### config.mk
export PLATFORM = asap7
export DESIGN_NAME = control_fsm
export DESIGN_NICKNAME = d
export VERILOG_FILES = /design/src/rtl/control_fsm_pkg.sv /design/src/rtl/control_decode.sv /design/src/rtl/control_fsm.sv
export SDC_FILE = /design/constraint.sdc
export NUM_CORES = 1
export LEC_CHECK = 0
export BUFFER_PORTS_ARGS = -buffer_cell BUFx2_ASAP7_75t_R
export CAP_MARGIN = 20
export CELL_PAD_IN_SITES_DETAIL_PLACEMENT = 0
export CELL_PAD_IN_SITES_GLOBAL_PLACEMENT = 1
export CORE_AREA = 1 1 7.3 6.3
export CORNER = TC
export CTS_BUF_LIST = BUFx16f_ASAP7_75t_R
export CTS_CLUSTER_SIZE = 10
export DETAILED_ROUTE_END_ITERATION = 8
export DIE_AREA = 0 0 8.3 7.3
export HOLD_SLACK_MARGIN = 5.0
export PLACE_DENSITY_LB_ADDON = 0.08
export RECOVER_POWER = 50
export SLEW_MARGIN = 40
export SYNTH_ARGS = -nofsm -noshare
export SYNTH_HDL_FRONTEND = slang
export SYNTH_SLANG_ARGS = --single-unit
### constraint.sdc
# times in ps, capacitances in fF
create_clock -name clk -period 620 [get_ports clk]
set_input_delay 31 -clock clk [delete_from_list [all_inputs] [get_ports clk]]
set_output_delay 31 -clock clk [all_outputs]
set_load 1 [all_outputs]
### src/rtl/control_fsm_pkg.sv
// Shared constants for the WF8 control sequencer: state encodings, opcodes,
// one-hot ALU mode indices and the decoder result bundle.
package control_fsm_pkg;

    localparam int unsigned WF8_OPCODE_W  = 5;
    localparam int unsigned WF8_ALU_MODES = 6;
    localparam int unsigned STATE_W       = 3;

    localparam int unsigned ALU_ADD      = 0;
    localparam int unsigned ALU_SHIFT    = 1;
    localparam int unsigned ALU_NOT      = 2;
    localparam int unsigned ALU_AND      = 3;
    localparam int unsigned ALU_OR       = 4;
    localparam int unsigned ALU_BYPASS_A = 5;

    localparam logic [STATE_W-1:0] S_IDLE   = 3'd0;
    localparam logic [STATE_W-1:0] S_FETCH  = 3'd1;
    localparam logic [STATE_W-1:0] S_DECODE = 3'd2;
    localparam logic [STATE_W-1:0] S_EXEC   = 3'd3;
    localparam logic [STATE_W-1:0] S_MEM    = 3'd4;
    localparam logic [STATE_W-1:0] S_FAULT  = 3'd5;
    localparam logic [STATE_W-1:0] S_HALT   = 3'd6;

    localparam logic [WF8_OPCODE_W-1:0] OP_ADD    = 5'b00000;
    localparam logic [WF8_OPCODE_W-1:0] OP_ADDI   = 5'b00010;
    localparam logic [WF8_OPCODE_W-1:0] OP_SH     = 5'b00100;
    localparam logic [WF8_OPCODE_W-1:0] OP_SHI    = 5'b00110;
    localparam logic [WF8_OPCODE_W-1:0] OP_NOT    = 5'b01000;
    localparam logic [WF8_OPCODE_W-1:0] OP_AND    = 5'b01010;
    localparam logic [WF8_OPCODE_W-1:0] OP_OR     = 5'b01100;
    localparam logic [WF8_OPCODE_W-1:0] OP_CPY    = 5'b10000;
    localparam logic [WF8_OPCODE_W-1:0] OP_CPYPC  = 5'b10001;
    localparam logic [WF8_OPCODE_W-1:0] OP_LB     = 5'b10010;
    localparam logic [WF8_OPCODE_W-1:0] OP_SB     = 5'b10100;
    localparam logic [WF8_OPCODE_W-1:0] OP_JMPADR = 5'b10110;
    localparam logic [WF8_OPCODE_W-1:0] OP_JMPI   = 5'b11000;
    localparam logic [WF8_OPCODE_W-1:0] OP_BLT    = 5'b11001;
    localparam logic [WF8_OPCODE_W-1:0] OP_BGE    = 5'b11010;
    localparam logic [WF8_OPCODE_W-1:0] OP_BEQ    = 5'b11011;
    localparam logic [WF8_OPCODE_W-1:0] OP_BNEQ   = 5'b11100;
    localparam logic [WF8_OPCODE_W-1:0] OP_HALT   = 5'b11111;

    typedef struct packed {
        logic [WF8_ALU_MODES-1:0] alu_mode;
        logic                     alu_a_sel;
        logic                     alu_b_sel;
        logic                     is_alu;
        logic                     is_load;
        logic                     is_store;
        logic                     is_jump;
        logic                     is_branch;
        logic                     is_halt;
    } ctrl_decode_t;

    function automatic logic [WF8_ALU_MODES-1:0] alu_onehot(input int unsigned idx);
        return WF8_ALU_MODES'(1) << idx;
    endfunction

endpackage

### src/rtl/control_decode.sv
// Pure combinational opcode decode: latched opcode -> ALU controls and
// instruction class flags used by the sequencer.
module control_decode
    import control_fsm_pkg::*;
(
    input  logic [WF8_OPCODE_W-1:0]  op_q,
    output logic [WF8_ALU_MODES-1:0] alu_mode,
    output logic                     alu_a_sel,
    output logic                     alu_b_sel,
    output logic                     is_alu,
    output logic                     is_load,
    output logic                     is_store,
    output logic                     is_jump,
    output logic                     is_branch,
    output logic                     is_halt
);

    // ADD covers add/addi, 0111 and every 11xx PC-relative form
    always_comb begin
        alu_mode = alu_onehot(ALU_ADD);
        casez (op_q[4:1])
            4'b001?: alu_mode = alu_onehot(ALU_SHIFT);
            4'b0100: alu_mode = alu_onehot(ALU_NOT);
            4'b0101: alu_mode = alu_onehot(ALU_AND);
            4'b0110: alu_mode = alu_onehot(ALU_OR);
            4'b10??: alu_mode = alu_onehot(ALU_BYPASS_A);
            default: alu_mode = alu_onehot(ALU_ADD);
        endcase
    end

    assign alu_a_sel = (op_q[4:3] == 2'b11) || (op_q == OP_CPYPC);
    assign alu_b_sel = (op_q[4:3] == 2'b11) || ((op_q[4:3] == 2'b00) && op_q[1]);

    // cpy/cpypc write the register file exactly like ALU ops
    assign is_alu    = !op_q[4] || (op_q[4:1] == 4'b1000);
    assign is_load   = (op_q[4:1] == OP_LB[4:1]);
    assign is_store  = (op_q[4:1] == OP_SB[4:1]);
    assign is_jump   = (op_q[4:1] == OP_JMPADR[4:1]) || (op_q == OP_JMPI);
    assign is_branch = (op_q >= OP_BLT) && (op_q <= OP_BNEQ);
    assign is_halt   = (op_q == OP_HALT);

endmodule

### src/rtl/control_fsm.sv
// Multi-cycle WF8 control sequencer: fetch/decode/exec/mem over a req/ack port
// with timeout fault. Define CONTROL_HALT_EN to make opcode 11111 halt the core.
module control_fsm
    import control_fsm_pkg::*;
#(
    parameter int unsigned OPCODE_W       = 5,
    parameter int unsigned ALU_MODE_COUNT = 6,
    parameter int unsigned TIMEOUT_CYCLES = 15
) (
    input  logic                      clk,
    input  logic                      rst,
    input  logic [OPCODE_W-1:0]       opcode,
    input  logic                      branch_taken,
    input  logic                      mem_ack,
    output logic                      mem_req,
    output logic                      mem_write_en,
    output logic                      mem_addr_sel,
    output logic                      ir_write_en,
    output logic                      pc_inc,
    output logic                      pc_write_en,
    output logic [ALU_MODE_COUNT-1:0] alu_mode,
    output logic                      alu_a_sel,
    output logic                      alu_b_sel,
    output logic                      rf_write_en,
    output logic [2:0]                state,
    output logic                      fault
);

    if (OPCODE_W != WF8_OPCODE_W) begin : g_bad_opcode_w
        $error("control_fsm: OPCODE_W must be 5");
    end
    if (ALU_MODE_COUNT != WF8_ALU_MODES) begin : g_bad_alu_modes
        $error("control_fsm: ALU_MODE_COUNT must be 6");
    end
    if (TIMEOUT_CYCLES < 1) begin : g_bad_timeout
        $error("control_fsm: TIMEOUT_CYCLES must be at least 1");
    end

    localparam int unsigned CNT_W = (TIMEOUT_CYCLES > 1) ? $clog2(TIMEOUT_CYCLES) : 1;
    localparam logic [CNT_W-1:0] CNT_LAST = CNT_W'(TIMEOUT_CYCLES - 1);

    logic [STATE_W-1:0]      state_q, state_d;
    logic [WF8_OPCODE_W-1:0] op_q, op_d;
    logic [CNT_W-1:0]        cnt_q, cnt_d;
    logic                    fault_q, fault_d;
    ctrl_decode_t            dec;

    control_decode u_decode (
        .op_q      (op_q),
        .alu_mode  (dec.alu_mode),
        .alu_a_sel (dec.alu_a_sel),
        .alu_b_sel (dec.alu_b_sel),
        .is_alu    (dec.is_alu),
        .is_load   (dec.is_load),
        .is_store  (dec.is_store),
        .is_jump   (dec.is_jump),
        .is_branch (dec.is_branch),
        .is_halt   (dec.is_halt)
    );

    // State, latched opcode, wait counter and sticky fault
    always_ff @(posedge clk or posedge rst) begin
        if (rst) begin
            state_q <= S_IDLE;
            op_q    <= '0;
            cnt_q   <= '0;
            fault_q <= 1'b0;
        end else begin
            state_q <= state_d;
            op_q    <= op_d;
            cnt_q   <= cnt_d;
            fault_q <= fault_d;
        end
    end

    // Next state and per-state strobe gating; counter restarts unless still waiting
    always_comb begin
        state_d      = state_q;
        op_d         = op_q;
        cnt_d        = '0;
        fault_d      = fault_q;
        mem_req      = 1'b0;
        mem_write_en = 1'b0;
        mem_addr_sel = 1'b0;
        ir_write_en  = 1'b0;
        pc_inc       = 1'b0;
        pc_write_en  = 1'b0;
        alu_mode     = '0;
        alu_a_sel    = 1'b0;
        alu_b_sel    = 1'b0;
        rf_write_en  = 1'b0;

        case (state_q)
            S_IDLE: begin
                state_d = S_FETCH;
            end

            S_FETCH: begin
                mem_req = 1'b1;
                if (mem_ack) begin
                    ir_write_en = 1'b1;
                    pc_inc      = 1'b1;
                    state_d     = S_DECODE;
                end else if (cnt_q == CNT_LAST) begin
                    state_d = S_FAULT;
                    fault_d = 1'b1;
                end else begin
                    cnt_d = cnt_q + CNT_W'(1);
                end
            end

            S_DECODE: begin
                op_d    = opcode[WF8_OPCODE_W-1:0];
                state_d = S_EXEC;
            end

            S_EXEC: begin
                alu_mode  = ALU_MODE_COUNT'(dec.alu_mode);
                alu_a_sel = dec.alu_a_sel;
                alu_b_sel = dec.alu_b_sel;
                state_d   = S_FETCH;
                if (dec.is_alu) begin
                    rf_write_en = 1'b1;
                end else if (dec.is_jump) begin
                    pc_write_en = 1'b1;
                end else if (dec.is_branch) begin
                    pc_write_en = branch_taken;
                end else if (dec.is_load || dec.is_store) begin
                    state_d = S_MEM;
                end else if (dec.is_halt) begin
`ifdef CONTROL_HALT_EN
                    state_d = S_HALT;
`else
                    state_d = S_FETCH;
`endif
                end
            end

            // ALU keeps computing the effective address while the access is open
            S_MEM: begin
                alu_mode     = ALU_MODE_COUNT'(dec.alu_mode);
                alu_a_sel    = dec.alu_a_sel;
                alu_b_sel    = dec.alu_b_sel;
                mem_req      = 1'b1;
                mem_addr_sel = 1'b1;
                mem_write_en = dec.is_store;
                if (mem_ack) begin
                    rf_write_en = dec.is_load;
                    state_d     = S_FETCH;
                end else if (cnt_q == CNT_LAST) begin
                    state_d = S_FAULT;
                    fault_d = 1'b1;
                end else begin
                    cnt_d = cnt_q + CNT_W'(1);
                end
            end

            S_FAULT: begin
                state_d = S_FAULT;
            end

            S_HALT: begin
                state_d = S_HALT;
            end

            default: begin
                state_d = S_IDLE;
            end
        endcase
    end

    assign state = state_q;
    assign fault = fault_q;

endmodule

# Word level (Yosys, flattened, before mapping)
# Cells that the tools add are included.
# totals
regBits,13
in_bits,9
out_inout_bits,19
word_cells,67
# op_classes
addsub,1
n_lt_le_gt_ge,2
eq_ne,19
muxes,27
n_bitwise,1
n_reduce_logical,13
# op_table
op,n
case mux 6 bit (5 select lines),1
2-to-1 mux 3 bit,7
case mux 3 bit (7 select lines),1
"== test 4 bit, second input constant",5
2-to-1 mux 1 bit,13
"== test 4 x 3 -> 1 bit, second input constant",3
2-to-1 mux 4 bit,3
"== test 5 bit, second input constant",2
"== test 3 bit, second input constant",3
"== test 3 x 1 -> 1 bit, second input constant",2
"== test 3 x 2 -> 1 bit, second input constant",2
2-to-1 mux 6 bit,1
"greater-or-equal comparator 5 bit, second input constant",1
"less-or-equal comparator 5 bit, second input constant",1
logical OR 1 bit,5
"adder 4 x 1 -> 4 bit, second input constant",1
"== test 2 bit, second input constant",2
OR reduction 2 bit,2
zero test 3 bit,1
AND reduction 3 bit,1
logical AND 1 bit,2
zero test 2 bit,1
case mux 1 bit (2 select lines),1
zero test 1 bit,1
NOT 1 bit,1

# Depth between registers and ports, before layout
# Gate-level depths: netlist of the first run.
# logic_depth
word_depth,7
depth_mapped,6

# Cells and area by module
# A second synthesis of the first run with hierarchy kept.
# hier_totals
cells_unflattened,124
area_unflattened_um2,15.863
# modules_own_cells
mod,instances,cells_each,area_each_um2,seq_area_each_um2
control_fsm,1,90,12.480,4.928
control_decode,1,34,3.383,0.000

# Worst setup path after synthesis of the first run
# No wires, ideal clock.
# synth_timing
kind,register to output
from,"register state_q[2], in the netlist state[2]"
to,output alu_mode[2]
t_arrival_ps,206.7
required_time_ps,589.0
setup_slack_ps,382.3
stages_incl_launch_ff,6
n_path_buf,1
path_cell_list,DFFASRHQNx1 INVx5 AND3x1 BUFx6f OA211x2 AND3x2
# synth_via
elab_chain_len,3
word_cells_on_any_way,4
cone_classes,eq/ne: 2; mux: 1; reduce/logical: 1
# synth_rtl
element,line_no,text
start: declaration,control_fsm.sv:42,"logic [STATE_W-1:0] state_q, state_d;"
start signal: assignment,control_fsm.sv:69,state_q <= state_d;
== test 3 bit / == test 3 x 2 -> 1 bit (equally long branches),control_fsm.sv:93,case (state_q)
OR reduction 2 bit (no source line) *,--,
2-to-1 mux 6 bit *,control_fsm.sv:93,
end: declaration,control_fsm.sv:21,"output logic [ALU_MODE_COUNT-1:0] alu_mode,"
# Mark *: on every way between the ends. The rest lies on a longest branch, timed or not.

# Final worst setup path of the first run
# layout_timing
from,"register state_q[0], in the netlist state[0]"
to,output alu_mode[1]
# Same word-level chain as after synthesis.

==> impl_results.md, run 1 <==
* Status: finished, final reports clean
* Core Region at between 30 and 40 um^2
* IO buf count at 27
* Ys flop type: DFFASRHQNx1
* Worst hold start: opcode[2]
* FF-to-FF path depth at 4
* Reg2Reg Setup Slack at around 360 ps
* Overall power at around 0.063 mW
* Die Ht at between 7 and 8 um
* Slowest cell delay on critical path at 84 ps
* CP arrival at roughly 290 ps
* Final nets at 147
* M4 wire len at 26 um
* CP Data Required Time at 589 ps
* Crit end category: output pin
* Net Switching at ~0.013 mW
* Synth area leaders: DFFASRHQNx1, AND3x1, NAND2x1
* Largest family of logic cells by synthesized area: simple AND/OR/NAND/NOR gates
* Adder-cell share of the synthesized area at less than 1%
* Critical R2R Capture: op_q[4]
* DP HPWL at between 150 and 200 um
* Vias per cell at approximately 5.7
* Resized cells post-CTS at 0
* Switching portion of total power at approximately 22%
* Die width at approximately 8.3 um
* Internal power at ~0.049 mW
* RSZ-0062 raised after global routing: no
* All-Layer GR Usage at 5.602%
* Initial drt markers at 14
* Clock slew at reported path FFs at between 8 and 9 ps
* Async SR Flop Fraction at 100.0%
* Largest area contributor in the netlist: DFFASRHQNx1
* Clock tree buffer depth at 2
* Maximum vdd drop at approximately 2000 uV
* Synth top area share at ~37%
* Global-route wire length before repair at 416 um
* Share of cells above drive strength 1 at 43.07%
* Placed inst area at 16.21 um^2
* Final setup fails at 0
* Final ANT Viol Nets at 0
* H-tree depth at 1
* Worst slew margin at ~65%
* DRT Wirelength at 256 um
* M2 Routed Length at approximately 110 um
* Initial Utilization at between 40% and 50%
* Syn Area/Cell at approximately 0.13 um^2
* Register area share after synthesis at 36.54%
* Gpl congestion at between 0.4 and 0.5
* Synth Instances at slightly above 100
* Cells along the critical path: INVx1, AND3x2, OR2x6, AND4x2, BUFx2
* M3 routed wirelength at 108 um
* Via Count at between 900 and 1,000
* Combinational power share at 3.8%
* YS warnings at 1
* Overflow after GRT at 0
* DRT Pass-1 Iters at 2
* Worst hold path depth at 2
* CTS tree: done
* CTS Buf Count at 3
* Post-CTS Hold Buffers at 0
* Compound-Gate Fraction of Synth Area at between 10% and 20%
* Slowest cell on the critical path: DFFASRHQNx1
* Synth Cell Area at around 13 um^2
* Post-synthesis simple-gate area fraction at about 30%
* Hold Path Class: input pin to flip-flop
* Placed insts at around 170
* Pin count of the biggest net entering global routing at 14
* Most common cell in the netlist: DFFASRHQNx1
* Drt drc at 0
* Max_cap viols at 0
* # IOs at 28
* Wire per inst at between 1 and 1.5 um
* Netlist cell types at 32
* Inserted Diodes at 0
* # rows at 19
* Layout area overhead at 27.57%
* CP startpoint kind: flip-flop
* Root buffer cell: BUFx16f
* Fillers at 196
* Clock skew at 1.386 ps
* Pins Over Slew Limit at 0
* Worst-Skew Late Latency at ~35 ps
* Tightest Pin Transition at around 110 ps
* #FFs+latches synth at 13
* Pwr Density at about 3600 mW/mm^2
* Reg2reg start: state[0]
* Clock power share at around 73%
* Hold path endpoint: op_q[2]
* Leakage power at ~16 nW
* Top cells by count, synth: DFFASRHQNx1, AND3x1, INVx1, NAND2x1, OA21x2
* Final period utilization at 51.62%
* XOR/XNOR Fraction of Synth Area at under 10%
* CP Class: flip-flop to output pin
* TritonCTS Sinks at 13
* Final hold violations at 0
* Worst-path maximum fanout at 7
* Setup TNS at 0 ps
* Fmax at 3124 MHz
* Non-Filler Instances at ~180
* Flop pwr share at 23.4%
* Die ar. at 60.59 um^2
* Tmin final at roughly 320 ps
* Post-route cell area at between 15 and 20 um^2
* Setup crit start: state[0]
* Vias in the first global route at a little over 900
* Post-CTS Setup Bufs at 0
power groups by stage:
stage	Combinational, mW	Clock (mW)	Sequential [mW]
final	0.00236	0.0457	0.0147
after detailed placement	0.00236	0	0.0149
after floorplan	0.00122	0	0.0149
after global placement	0.00234	0	0.0149
after global routing	0.00252	0.0473	0.0146
after CTS	0.00235	0.0463	0.0147
metal layers:
| metal | global-route usage, % | up-vias | share of wire, % |
|---|---|---|---|
| M7 | 0 | - | 0 |
| M6 | 0 | 0 | 0 |
| M5 | 2.192 | 0 | 3.9 |
| M4 | 3.199 | 15 | 10 |
| M3 | 9.633 | 46 | 42 |
| M2 | 12.77 | 534 | 43 |
| M1 | - | 398 | - |
sequential cells by signal, indices dropped and copies added (netlist names):
name   cells
fault      1
cnt_q      4
state      3
op_q       5
logic make-up (layout without fill, tap and decap cells):
family,Yosys count,count (layout)
AOI/OAI and AO/OA,21,21
xor gates and xnor gates,3,3
adders and majority gates,1,1
buffers and inverters,21,43
DFF,13,13
other,1,13
and+or+nand+nor,43,43
how the worst max path moves through the flow:
stage                  end
2_1_floorplan  alu_mode[2]
4_1_cts        alu_mode[1]
3_3_place_gp   alu_mode[1]
5_1_grt        alu_mode[1]
6_report       alu_mode[1]
3_5_place_dp   alu_mode[1]
worst max-delay path, delay by kind of cell (launching register included):
family / cells / cell delay [ps]
buf+inv: 2 / 61
flops: 1 / 84
simple gates: 3 / 107
through the flow:
step	hold slack, ps	utilization (%)	setup WS, ps
after floorplan	36.61	-	382.3
after global placement	58.10	50.45	354.3
after detailed placement	58.42	50.45	355.5
after CTS	19.67	53.63	315.4
after global routing	19.34	53.54	290.8
final	20.05	53.54	299.9
area by class of cell:
cell class | count | area (um^2) | share of cell area, %
inverters | 12 | 0.6124 | 3.559
clock inverters | 1 | 0.05832 | 0.3390
multi-input cells | 68 | 6.998 | 40.68
flip-flops and latches | 13 | 4.928 | 28.64
tie cells | 13 | 0.5686 | 3.305
well taps | 38 | 1.108 | 6.441
repair buffers | 27 | 1.968 | 11.44
clock buffers | 3 | 0.9623 | 5.593
placed cells by master, fill, tap and decap left out, drive strengths merged:
cell and count:
INV 13, AND4 2, MAJ 1, AND2 5, AOI22 1, AND5 1, OR3 3, OA33 1
OR2 2, TIEHI 13, XOR2 2, AO32 1, AND3 13, DFFASRHQN 13, OR4 2, NOR2 6
XNOR2 1, BUF 30, OAI21 3, OA21 7, AO22 1, AO21 4, NAND2 9, OA211 3
(Power assumes the default switching activity.)
==> run 2: changes to the inputs <==
ABC_AREA = 1   (was default)
CORE_AREA = 1 1 8 6.8   (was 1 1 7.3 6.3)
DIE_AREA = 0 0 9 7.8   (was 0 0 8.3 7.3)
clock period = 320 ps   (was 620 ps; I/O delays follow)
==> impl_results.md, run 2 <==
* Status: finished, final reports clean
* CTS Buf Count at 3
* RSZ-0062 raised after global routing: no
* Die ar. at about 70 um^2
* Post-CTS Setup Bufs at 0
* Clock skew at around 1.2 ps
* Post-CTS Hold Buffers at 0
* Vias in the first global route at roughly 1,000
* Util after Layout at 48.91%
* Top delay family on crit path: simple AND/OR/NAND/NOR gates
* Leakage power at between 10 and 15 nW
* Final setup fails at 0
* Initial drt markers at 11
* Crit end category: output pin
* Async SR Flop Fraction at between 90% and 100%
* Wire per inst at 1.322 um
* Gpl congestion at approximately 0.53
* Overall power at 0.3954 mW
* Pwr Density at 20,470 mW/mm^2
* DRT Wirelength at approximately 270 um
* DRT Pass-1 Iters at 3
* TritonCTS Sinks at 13
* Tightest Pin Transition at about 110 ps
* Most frequent cells in the layout: BUFx2, NOR2x1, NAND2x1, INVx1
* Layout area overhead at 25.00%
* Die width at about 9 um
* Slowest cell delay on critical path at 93 ps
* Largest Register: op_q
* CP Data Required Time at about 300 ps
* Maximum vdd drop at 6057 uV
* Global-route wire length before repair at between 400 and 500 um
* Final ANT Viol Nets at 0
* Synth top area share at 31.89%
* Pin count of the biggest net entering global routing at 14
* Worst-Skew Late Latency at between 30 and 40 ps
* # rows at 21
* Via Count at 1,092
* Overflow after GRT at 0
* Max reg flops at 5
* Inserted Diodes at 0
* Cells along the critical path: NAND2x2, NOR2x2, INVx3, NAND2x2, NAND2x2, NOR2x1, BUFx2
* # IOs at 28
* Most common cell in the netlist: NOR2x1
* Non-Filler Instances at approximately 200
* Top cells by count, synth: NOR2x1, NAND2x1, INVx1
* Synth Instances at 126
* All-Layer GR Usage at 5.171%
* Hold Path Class: input pin to flip-flop
* Initial Utilization at roughly 39%
* Drt drc at 0
* Worst slew margin at between 60% and 70%
* Netlist cell types at 25
* Synth area leaders: DFFASRHQNx1, NOR2x1, NAND2x1
* Synth Cell Area at around 15 um^2
* Resized cells post-CTS at 0
* Ys flop type: DFFASRHQNx1
* Core Region at roughly 39 um^2
* Setup TNS at 0 ps
* Cell seen most often among critical-path stages: NAND2x2
* DP HPWL at around 220 um
* #FFs+latches synth at 13
* Vias per cell at between 5 and 6
* Clock tree buffer depth at 2
* Max_cap viols at 0
* Die Ht at approximately 7.8 um
* Buf/Inv on CP at 2
* Register area share after synthesis at 31.89%
* Slowest cell on the critical path: DFFASRHQNx1
* Clock slew at reported path FFs at 8 ps
* IO buf count at 27
* Final nets at roughly 170
* Placed insts at between 200 and 250
* Pins Over Slew Limit at 0
* YS warnings at 1
* CP startpoint kind: flip-flop
* Hold_ws at a little under 6 ps
* Final hold violations at 0
* CP Class: flip-flop to output pin
* Fillers at 228
* Largest area contributor in the netlist: DFFASRHQNx1
* Syn Area/Cell at roughly 0.12 um^2
* Final period utilization at a little over nine tenths
* Share of cells above drive strength 1 at between 30% and 40%
* Fmax at around 3300 MHz
* Root buffer cell: BUFx16f
* Most common cell after layout, fill and taps aside: BUFx2
* Worst-path maximum fanout at 7
* CTS tree: done
* Tmin final at 300.3 ps
* H-tree depth at 1
* CP arrival at roughly 280 ps
## run 2: changes by cell type after synthesis, moves of 4 or more
cell,delta
BUFx2,-4
NAND2x1,+11
NOR2x1,+16
INVx1,+9
AND3x1,-5
OAI21x1,+4
AND3x2,-4
## run 2: kinds of logic after synthesis
logic type	Yosys count	share of synthesized area [%]
compound gates	21	14.72
flops	13	31.89
buf+inv	28	11.42
xor+xnor	3	3.113
other cells	1	0.2830
simple gates	60	38.58
## run 2: power breakdown
part           switching, mW  internal [mW]
logic                  0.112         0.0867
clock network         0.0205         0.0652
registers             0.0413         0.0693
total                  0.174          0.221
## run 2: area by class of cell
| type | instances | area (um^2) | share of cell area, % |
|---|---|---|---|
| Inverter | 22 | 1.094 | 5.660 |
| Clock inverter | 1 | 0.04374 | 0.2264 |
| Timing Repair Buffer | 27 | 1.968 | 10.19 |
| Clock buffer | 3 | 0.9623 | 4.981 |
| Tie cell | 13 | 0.5686 | 2.943 |
| Sequential cell | 13 | 4.928 | 25.51 |
| Multi-Input combinational cell | 84 | 8.529 | 44.15 |
| Tap cell | 42 | 1.225 | 6.340 |
## run 2: final timing paths
check / depth (start not counted) / slack, ps / endpoint / start
max: 7 / 20 / alu_mode[3] / state[0]
min: 2 / 6 / op_q[0] / opcode[0]
max reg2reg: 4 / 68 / op_q[0] / state[2]
min reg2reg: 1 / 56 / fault / fault
max in group asynchronous: 2 / 292 / state[0] / rst
min in group asynchronous: 2 / 7 / op_q[2] / rst
## run 2: metal layers
metal / global-route usage, % / wire, um / up-vias
M1: - / - / 443
M2: 12.43 / 116 / 581
M3: 8.887 / 115 / 52
M4: 2.389 / 27 / 16
M5: 1.970 / 11 / 0
M6: 0 / 0 / 0
M7: 0 / 0 / -
## run 2: per-stage QoR
stage	cell area (um^2)	worst slack [ps]
after detailed placement	18.50	56.86
after CTS	19.51	18.87
after global routing	19.32	9.071
final	19.32	19.66
after floorplan	15.98	117.7
after global placement	18.50	62.47
==> run 3: changes to the inputs <==
--- a/config.mk
+++ b/config.mk
@@ -7,14 +7,14 @@
 export LEC_CHECK = 0
 export ABC_AREA = 1
-export BUFFER_PORTS_ARGS = -buffer_cell BUFx2_ASAP7_75t_R
 export CAP_MARGIN = 20
 export CELL_PAD_IN_SITES_DETAIL_PLACEMENT = 0
 export CELL_PAD_IN_SITES_GLOBAL_PLACEMENT = 1
-export CORE_AREA = 1 1 8 6.8
+export CORE_AREA = 1 1 7.6 6.5
 export CORNER = TC
 export CTS_BUF_LIST = BUFx16f_ASAP7_75t_R
 export CTS_CLUSTER_SIZE = 10
 export DETAILED_ROUTE_END_ITERATION = 8
-export DIE_AREA = 0 0 9 7.8
+export DIE_AREA = 0 0 8.6 7.5
+export DONT_BUFFER_PORTS = 1
 export HOLD_SLACK_MARGIN = 5.0
 export PLACE_DENSITY_LB_ADDON = 0.08
==> constraint.sdc (replaced) <==
# times in ps, capacitances in fF
create_clock -name clk -period 320 [get_ports clk]
set_input_delay 64 -clock clk [delete_from_list [all_inputs] [get_ports clk]]
set_output_delay 64 -clock clk [all_outputs]
set_load 1 [all_outputs]
==> impl_results.md, run 3 (synthesis results as in run 2) <==
* Status: finished, final reports clean
* Clock skew at around 1.3 ps
* Final period utilization at between 90% and 100%
* Max_cap viols at 0
* RSZ-0062 raised after global routing: no
* # rows at 20
* Clock tree buffer depth at 2
* Setup TNS at 0 ps
* Worst hold start: opcode[1]
* Register area at around 5 um^2
* Maximum vdd drop at 3992 uV
* Share of cells above drive strength 1 at a little over a fifth
* Final setup fails at 0
* Cells along the critical path: NAND2x2, NOR2x2, INVx3, NAND2x2, NAND2x2, NOR2x1
* Post-CTS Hold Buffers at 0
* Inserted Diodes at 0
* DRT Wirelength at 259 um
* Hold Path Class: input pin to flip-flop
* CTS Buf Count at 3
* FF-to-FF path depth at 4
* Fmax at roughly 3200 MHz
* Final ANT Viol Nets at 0
* Critical R2R Capture: op_q[1]
* TritonCTS Sinks at 13
* Worst hold path depth at 1
* Overflow after GRT at 0
* CP Data Required Time at around 260 ps
* Most common cell after layout, fill and taps aside: NOR2x1
* Die width at about 8.6 um
* CP arrival at 245 ps
* Cell seen most often among critical-path stages: NAND2x2
* CTS tree: done
* Reg2reg start: state[2]
* Crit end category: output pin
* Clock slew at reported path FFs at around 8.6 ps
* Post-route cell area at 17.90 um^2
* CP Class: flip-flop to output pin
* Most frequent cells in the layout: NOR2x1, NAND2x1, INVx1, DFFASRHQNx1, TIEHIx1
* Gpl congestion at roughly 0.5
* CP startpoint kind: flip-flop
* Slowest cell delay on critical path at 81 ps
* Largest Register: op_q
* Global-route wire length before repair at 434 um
* Leakage power at around 12 nW
* All-Layer GR Usage at around 5.3%
* Hold path endpoint: op_q[1]
* Die Ht at between 7 and 8 um
* Vias per cell at roughly 5.4
* Root buffer cell: BUFx16f
* Via Count at around 980
* Fillers at between 150 and 200
* Vias in the first global route at approximately 950
* Pin count of the biggest net entering global routing at 14
* Tightest Pin Transition at between 100 and 150 ps
* Final nets at 151
* Tmin final at roughly 300 ps
* Final hold violations at 0
* IO buf count at 0
* DRT Pass-1 Iters at 3
* Core Region at 35.28 um^2
* Pins Over Slew Limit at 0
* Worst slew margin at about two thirds
* Area of the multi-input gates at between 8 and 9 um^2
* Worst-Skew Late Latency at 35 ps
* Initial Utilization at a little over two fifths
* Post-CTS Setup Bufs at 2
* Worst-path maximum fanout at 6
* Die ar. at between 60 and 70 um^2
* Resized cells post-CTS at 0
* Pwr Density at about 22,000 mW/mm^2
* DP HPWL at about 220 um
* Wire per inst at 1.431 um
* Drt drc at 0
* Placed inst area at 16.74 um^2
* Slowest cell on the critical path: DFFASRHQNx1
* Max reg flops at 5
* H-tree depth at 1
* # IOs at 28
* Layout area overhead at 15.85%
* Initial drt markers at 18
* Reg2Reg Setup Slack at about 77 ps
-- run 3: metal layers --
layer,up-vias,track usage (%),wire length [um]
M1,398,-,-
M2,522,11.74,113
M3,46,9.095,111
M4,17,3.143,24
M5,0,2.142,11
M6,0,0,0
M7,-,0,0
-- run 3: how the worst max path moves through the flow --
stage / start / to / cells past startpoint
finish: state[0] / alu_mode[3] / 6
global route: state[0] / alu_mode[2] / 6
CTS: state[0] / alu_mode[3] / 6
detailed placement: state[0] / alu_mode[3] / 6
global placement: state[0] / alu_mode[2] / 6
floorplan: op_q[3] / pc_write_en / 5
-- run 3: area by class of cell --
| cell class | instances | area share, % |
|---|---|---|
| clock buffers | 3 | 5.375 |
| clock inverters | 1 | 0.2443 |
| tie cells | 13 | 3.176 |
| flip-flops and latches | 13 | 27.52 |
| well taps | 40 | 6.515 |
| multi-input cells | 84 | 48.70 |
| inverters | 22 | 6.108 |
| repair buffers | 5 | 2.362 |
-- run 3: worst max-delay path, delay by kind of cell (launching register included) --
family	cells	cell delay (ps)
buffers and inverters	1	18
AND/OR/NAND/NOR	5	108
flip-flops	1	81
-- run 3: report_power, final --
part	total (mW)	switching (mW)	internal (mW)
Sequential	0.101	0.0319	0.0692
Clock	0.0864	0.0212	0.0653
Combinational	0.203	0.122	0.0813
-- run 3: through the flow --
stage / power [mW] / utilization, % / std cells / worst slack, ps / hold slack (ps)
2_1_floorplan: 0.2936 / - / 138 / 69.69 / 53.72
3_3_place_gp: 0.3007 / 47.44 / 175 / 32.34 / 55.91
3_5_place_dp: 0.3015 / 47.44 / 175 / 28.07 / 56.38
4_1_cts: 0.3942 / 50.79 / 181 / 9.730 / 36.67
5_1_grt: 0.4071 / 50.74 / 181 / 2.742 / 35.61
6_report: 0.3908 / 50.74 / 181 / 11.41 / 36.81
